<file path="src/rtl/hazard_scoreboard.sv">
// Decode-stage hazard/forwarding unit: tracks in-flight destinations in a DEPTH-entry
// shift register and derives Stall, per-operand forward selects and a stall counter.
module hazard_scoreboard #(
    parameter  int DEPTH      = 3,
    parameter  int AW         = 5,
    parameter  int LOAD_READY = 2,
    parameter  int CW         = 16,
    localparam int FW         = $clog2(DEPTH + 1)
) (
    input  logic          Clk,
    input  logic          Reset,
    input  logic          IssueValid,
    input  logic [AW-1:0] Rs,
    input  logic [AW-1:0] Rt,
    input  logic          UsesRs,
    input  logic          UsesRt,
    input  logic [AW-1:0] Rd,
    input  logic          RegWrite,
    input  logic          IsLoad,
    input  logic          Flush,
    output logic          Stall,
    output logic [FW-1:0] FwdA,
    output logic [FW-1:0] FwdB,
    output logic [CW-1:0] StallCount
);

    logic          ent_v  [1:DEPTH];
    logic [AW-1:0] ent_rd [1:DEPTH];
    logic          ent_ld [1:DEPTH];

    logic rdy_a, rdy_b, accept;

    // Scan oldest to youngest so the youngest match is the one that sticks.
    always_comb begin
        FwdA  = '0;
        FwdB  = '0;
        rdy_a = 1'b1;
        rdy_b = 1'b1;
        for (int k = DEPTH; k >= 1; k--) begin
            if (UsesRs && Rs != '0 && ent_v[k] && ent_rd[k] == Rs) begin
                FwdA  = FW'(k);
                rdy_a = !ent_ld[k] || (k >= LOAD_READY);
            end
            if (UsesRt && Rt != '0 && ent_v[k] && ent_rd[k] == Rt) begin
                FwdB  = FW'(k);
                rdy_b = !ent_ld[k] || (k >= LOAD_READY);
            end
        end
    end

    assign Stall  = IssueValid && !Flush && (!rdy_a || !rdy_b);
    assign accept = IssueValid && !Stall && !Flush;

    always_ff @(posedge Clk or posedge Reset) begin
        if (Reset) begin
            for (int k = 1; k <= DEPTH; k++) begin
                ent_v[k]  <= 1'b0;
                ent_rd[k] <= '0;
                ent_ld[k] <= 1'b0;
            end
            StallCount <= '0;
        end else begin
            for (int k = 2; k <= DEPTH; k++) begin
                ent_v[k]  <= ent_v[k-1];
                ent_rd[k] <= ent_rd[k-1];
                ent_ld[k] <= ent_ld[k-1];
            end
            // Stalled, flushed or idle cycles push a bubble into stage 1.
            ent_v[1]  <= accept && RegWrite && (Rd != '0);
            ent_rd[1] <= Rd;
            ent_ld[1] <= IsLoad;
            if (Stall && StallCount != '1)
                StallCount <= StallCount + 1'b1;
        end
    end

endmodule

</file>
<file path="config.mk">
export PLATFORM = asap7
export DESIGN_NAME = hazard_scoreboard
export DESIGN_NICKNAME = d
export VERILOG_FILES = /design/src/rtl/hazard_scoreboard.sv
export SDC_FILE = /design/constraint.sdc
export NUM_CORES = 1
export LEC_CHECK = 0
export CAP_MARGIN = 20
export CELL_PAD_IN_SITES_DETAIL_PLACEMENT = 1
export CELL_PAD_IN_SITES_GLOBAL_PLACEMENT = 2
export CORE_ASPECT_RATIO = 0.6
export CORE_MARGIN = 2.5
export CORE_UTILIZATION = 46
export CORNER = WC
export DETAILED_ROUTE_END_ITERATION = 10
export DONT_BUFFER_PORTS = 1
export GPL_TIMING_DRIVEN = 1
export PLACE_DENSITY_LB_ADDON = 0.1
export SETUP_SLACK_MARGIN = 10.0
export SLEW_MARGIN = 20
export SYNTH_ARGS = -nofsm -noshare
export SYNTH_HDL_FRONTEND = slang
export SYNTH_SLANG_ARGS = --single-unit
</file>
<file path="constraint.sdc">
# times in ps, capacitances in fF
create_clock -name Clk -period 885 [get_ports Clk]
set_input_delay 132.75 -clock Clk [delete_from_list [all_inputs] [get_ports Clk]]
set_output_delay 132.75 -clock Clk [all_outputs]
set_load 5 [all_outputs]
</file>
# Yosys cells after proc, flatten, opt, wreduce, memory -nomap -nowiden
# Cells that the tools add are included.
# op_classes
div_mod_pow,0
order_cmp,0
n_mul,0
n_shift,0
n_eq_ne,7
bitwise,0
n_mux,8
n_addsub,1
n_reduce_logical,30
# op_table
operator,n
== test 5 bit,6
logical AND 1 bit,21
adder 16 x 1 -> 16 bit (second input constant),1
inequality test 16 bit (second input constant),1
nonzero test 5 bit,3
2-to-1 mux 2 bit,6
logical NOT 1 bit,5
2-to-1 mux 1 bit,2
logical OR 1 bit,1
# word_totals
wordCells,54
ff_bits,35
mem_bits_rw,0
latch_bits,0
in_bits,23
memories,0
output_inout_bits,21
romBits,0

# Logic depth before layout (Yosys ltp)
# logic_depth
depth_word,13
ltp_mapped,7
ltp_nobuf,6

# Worst setup path after synthesis
# No wires, ideal clock.
# synth_path
path_type,input port to output port
from,in Rs[0]
to,out Stall
path_buffers,1
t_arrival_ps,419.6
required_ps,752.2
cell_stages,6
setup_slack_ps,332.7
cell_sequence,XNOR2x1 OR4x1 OR4x1 AO21x2 BUFx6f INVx1
# synth_via
elab_chain_cells,8
word_cells_on_any_way,9
classes_between,1 x eq/ne; 1 x mux; 7 x reduce/logical
# synth_rtl
element,line_no,rtl
"start, declared",13,"input logic [AW-1:0] Rs,"
nonzero test 5 bit,40,if (UsesRs && Rs != '0 && ent_v[k] && ent_rd[k] == Rs) begin
logical AND 1 bit (2 in a row),40,
logical AND 1 bit (*),40,
2-to-1 mux 1 bit (*),40,
logical NOT 1 bit (*),51,assign Stall = IssueValid && !Flush && (!rdy_a || !rdy_b);
logical OR 1 bit (*),51,
logical AND 1 bit (*),51,
"end, declared",21,"output logic Stall,"
# Every way passes the cells marked *; elsewhere a longest branch is shown, timed or not.

# Worst setup path in the final report
# layout_path
from,reg ent_rd[13] (netlist bit)
to,out Stall
# layout_via
elab_chain_cells,6
word_cells_on_any_way,10
classes_between,2 x eq/ne; 2 x mux; 6 x reduce/logical
# layout_rtl
element,line_no,rtl
"start, declared",28,logic [AW-1:0] ent_rd [1:DEPTH];
"start signal, assigned by index",65,ent_rd[k] <= ent_rd[k-1];
== test 5 bit (on tied branches),"40, 44",
logical AND 1 bit (on tied branches),"40, 44",
2-to-1 mux 1 bit (on tied branches),"40, 44",
logical NOT 1 bit,51,
logical OR 1 bit (*),51,
logical AND 1 bit (*),51,
# Marked as above.

==> summary.md <==
| Metric | Value |
|---|---|
| Critical Setup Path Class | `register to primary output` |
| Status | `finished, final reports clean` |
| RSZ-0062 raised after global routing | `false` |
| CTS Hold Bufs | `0` |
| Clock skew | `7.01 ps` |
| TritonCTS clock tree | `done` |
| Internal Power | `0.0436 mW` |
| Max Slew Vio Count | `0` |
| Routability congestion estimate | `0.553` |
| Compound-gate portion of the synthesized area | `3.64%` |
| Fin. Hold Viols | `0` |
| CTS Buf Count | `5` |
| Avg Cell Area, Syn | `0.160 um2` |
| Drt via density | `6.52` |
| FMAX | `1500 MHz` |
| Longest Clk Path Bufs | `2` |
| Critical path cell sequence | `XNOR2x1, OR4x1, OR4x1, AO21x2, INVx1` |
| IO Pins | `44` |
| # Post-CTS Setup Buffers | `0` |
| Sink Count | `35` |
| Worst relative slew slack | `55.8%` |
| Post-synth cell types | `22` |
| Period utilization | `75.3%` |
| PortBufs | `0` |
| Iteration-0 DRC Markers | `34` |
| Crit. Startpoint | `ent_rd[13]` |
| Final core occ | `55.9%` |
| Layout area overhead | `12.5%` |
| Worst-Skew Late Latency | `76 ps` |
| CP max stage cell | `DFFASRHQNx1` |
| Fin Setup TNS | `0 ps` |
| Warnings from Yosys | `1` |
| Fillers | `387` |
| Rows | `21` |
| Starting Density | `49.7%` |
| Vias | `1702` |
| All-Layer GR Usage | `4.64%` |
| Diode count | `0` |
| Post-synthesis simple-gate area fraction | `19.2%` |
| XOR/XNOR Fraction of Synth Area | `23.9%` |
| Minimum clock period | `666 ps` |
| Core area | `57.3 um2` |
| Root Driver | `BUFx2` |
| Largest stage delay on the critical path | `133 ps` |
| CP endpoint kind | `primary output` |
| Leak pwr | `287 nW` |
| Critical path arrival | `533 ps` |
| CP required | `752 ps` |
| # H-tree levels | `2` |
| Seq pwr share | `48.1%` |
| CP delay by family, top | `simple AND/OR/NAND/NOR gates` |
| Non-Filler Instances | `261` |
| Sw frac | `27.7%` |
| Synthesis-stage register bit count | `35` |
| Type of origin of the critical path | `register` |
| Worst Max-Slew Pin Slew | `141 ps` |
| Gate power share | `14.5%` |
| Post-DR wirelength/cell | `2.44 um` |
| Post-synthesis sequential area ratio | `46.7%` |
| Max-cap violations | `0` |
| Largest net degree at the start of global routing | `36` |
| DR DRC count | `0` |
| Worst-path clk slew | `48 ps` |
| PD cells | `1900 mW/mm2` |
| First-pass GRT wire length | `970 um` |
| Post-layout net count | `242` |
| Adder-Cell Fraction of Synth Area | `0%` |
| Vias in the first global route | `1725` |
| Peak supply drop | `0.783 mV` |
| Cell count after synthesis | `178` |
| Setup-failing EPs final | `0` |
| Die area | `168 um2` |
| Worst r2r src | `StallCount[0]` |
| Clock power share | `37.4%` |
| Placed Cells | `252` |
| Post-CTS resize count | `0` |
| Critical path fanouts, max | `15` |
| Grt ovf | `0` |
| Die Y | `11.1 um` |
| Switch Pwr | `0.0168 mW` |
| Largest family of logic cells by synthesized area | `XOR/XNOR gates` |
| Drt total wl | `636 um` |
| DP HPWL | `530 um` |
| Hold path start | `IsLoad` |
| DRT Pass-1 Iters | `3` |
| CP most frequent cell | `OR4x1` |
| Post-route ant nets | `0` |
| Buf/Inv on CP | `1` |
| Hold Path Class | `input port to register` |
| Post-Syn Area | `28.4 um2` |
| Die Width | `15.1 um` |
| Layout cell share with drive strength beyond 1 | `20.1%` |
[registers in the layout, summed over array words and instances, names as in the netlist]
signal / cells
StallCount: 16
ent_ld: 1
ent_rd: 15
ent_v: 3
[power by group through the flow]
stage,registers [mW],logic [mW],clock network (mW)
final,0.0292,0.00882,0.0227
after CTS,0.0292,0.00837,0.0231
after global placement,0.0300,0.00822,0
after global routing,0.0293,0.00926,0.0244
after detailed placement,0.0301,0.00834,0
after floorplan,0.0298,0.00769,0
[cell type report]
class	count	area (um2)	area share (%)
inverter	35	1.55	4.83
timing repair buffer	2	0.379	1.19
clock buffer	7	0.744	2.32
sequential	35	13.3	41.5
multi-input combinational	105	13.3	41.6
tap	42	1.22	3.83
tie	35	1.53	4.79
[per-layer routing]
| layer | global-route usage, % | wire length, um | vias up |
|---|---|---|---|
| M7 | 0 | 0 | - |
| M6 | 0 | 0 | 0 |
| M5 | 1.88 | 44 | 0 |
| M4 | 3.45 | 93 | 27 |
| M3 | 7.60 | 251 | 121 |
| M2 | 10.1 | 246 | 953 |
| M1 | - | - | 601 |
[cell usage after synthesis]
| cell type | number | area [um2] |
|---|---|---|
| AND2x2 | 4 | 0.350 |
| AND3x1 | 1 | 0.0875 |
| OR4x1 | 16 | 1.63 |
| XNOR2x2 | 24 | 3.85 |
| TIEHIx1 | 1 | 0.0437 |
| AO21x2 | 1 | 0.102 |
| AOI21x1 | 2 | 0.233 |
| DFFASRHQNx1 | 35 | 13.3 |
| OAI21x1 | 3 | 0.350 |
| OR3x1 | 11 | 0.962 |
| NOR2x1 | 1 | 0.0875 |
| NAND2x1 | 6 | 0.525 |
| AND5x1 | 1 | 0.117 |
| AND4x1 | 1 | 0.102 |
| BUFx6f | 2 | 0.292 |
| OR2x2 | 3 | 0.262 |
| NOR3x1 | 4 | 0.642 |
| INVx1 | 35 | 1.53 |
| AO21x1 | 4 | 0.350 |
| OR5x1 | 6 | 0.700 |
| XOR2x2 | 2 | 0.321 |
| XNOR2x1 | 15 | 2.62 |
[cells by family (layout without fill, tap and decap cells)]
| group | count (synthesis) | after routing |
|---|---|---|
| xor gates and xnor gates | 41 | 41 |
| other | 1 | 35 |
| buffers and inverters | 37 | 44 |
| AOI/OAI and AO/OA | 10 | 10 |
| and+or+nand+nor | 54 | 54 |
| DFF | 35 | 35 |
[worst paths after layout]
| check | to | slack (ps) | cells after the start |
|---|---|---|---|
| min in group asynchronous | StallCount[0] | 27 | 1 |
| setup reg to reg | StallCount[4] | 317 | 6 |
| hold / removal | ent_ld[2] | 21 | 0 |
| max in group asynchronous | ent_rd[4] | 735 | 3 |
| hold reg to reg | ent_v[1] | 82 | 1 |
| setup / recovery | Stall | 219 | 5 |
[layout by cell type (no fill, tap or decap), types with 3 or more instances in the layout]
master,instances
NOR3x1,4
OAI21x1,3
BUFx2,5
OR4x1,16
AND2x2,4
DFFASRHQNx1,35
OR3x1,11
NAND2x1,6
XNOR2x1,15
XNOR2x2,24
AO21x1,4
OR2x2,3
TIEHIx1,35
INVx1,34
OR5x1,6
[metrics by stage]
| step | power, mW | hold WS (ps) | instance area, um2 | setup WS [ps] |
|---|---|---|---|---|
| floorplan | 0.0375 | 76.6 | 29.9 | 333 |
| global placement | 0.0382 | 84.1 | 30.9 | 318 |
| detailed placement | 0.0384 | 86.3 | 30.9 | 313 |
| CTS | 0.0607 | 18.2 | 31.6 | 221 |
| global route | 0.0629 | 12.8 | 32.0 | 200 |
| finish | 0.0607 | 20.7 | 32.0 | 219 |
Note: power is estimated with default switching activity, not from simulation.
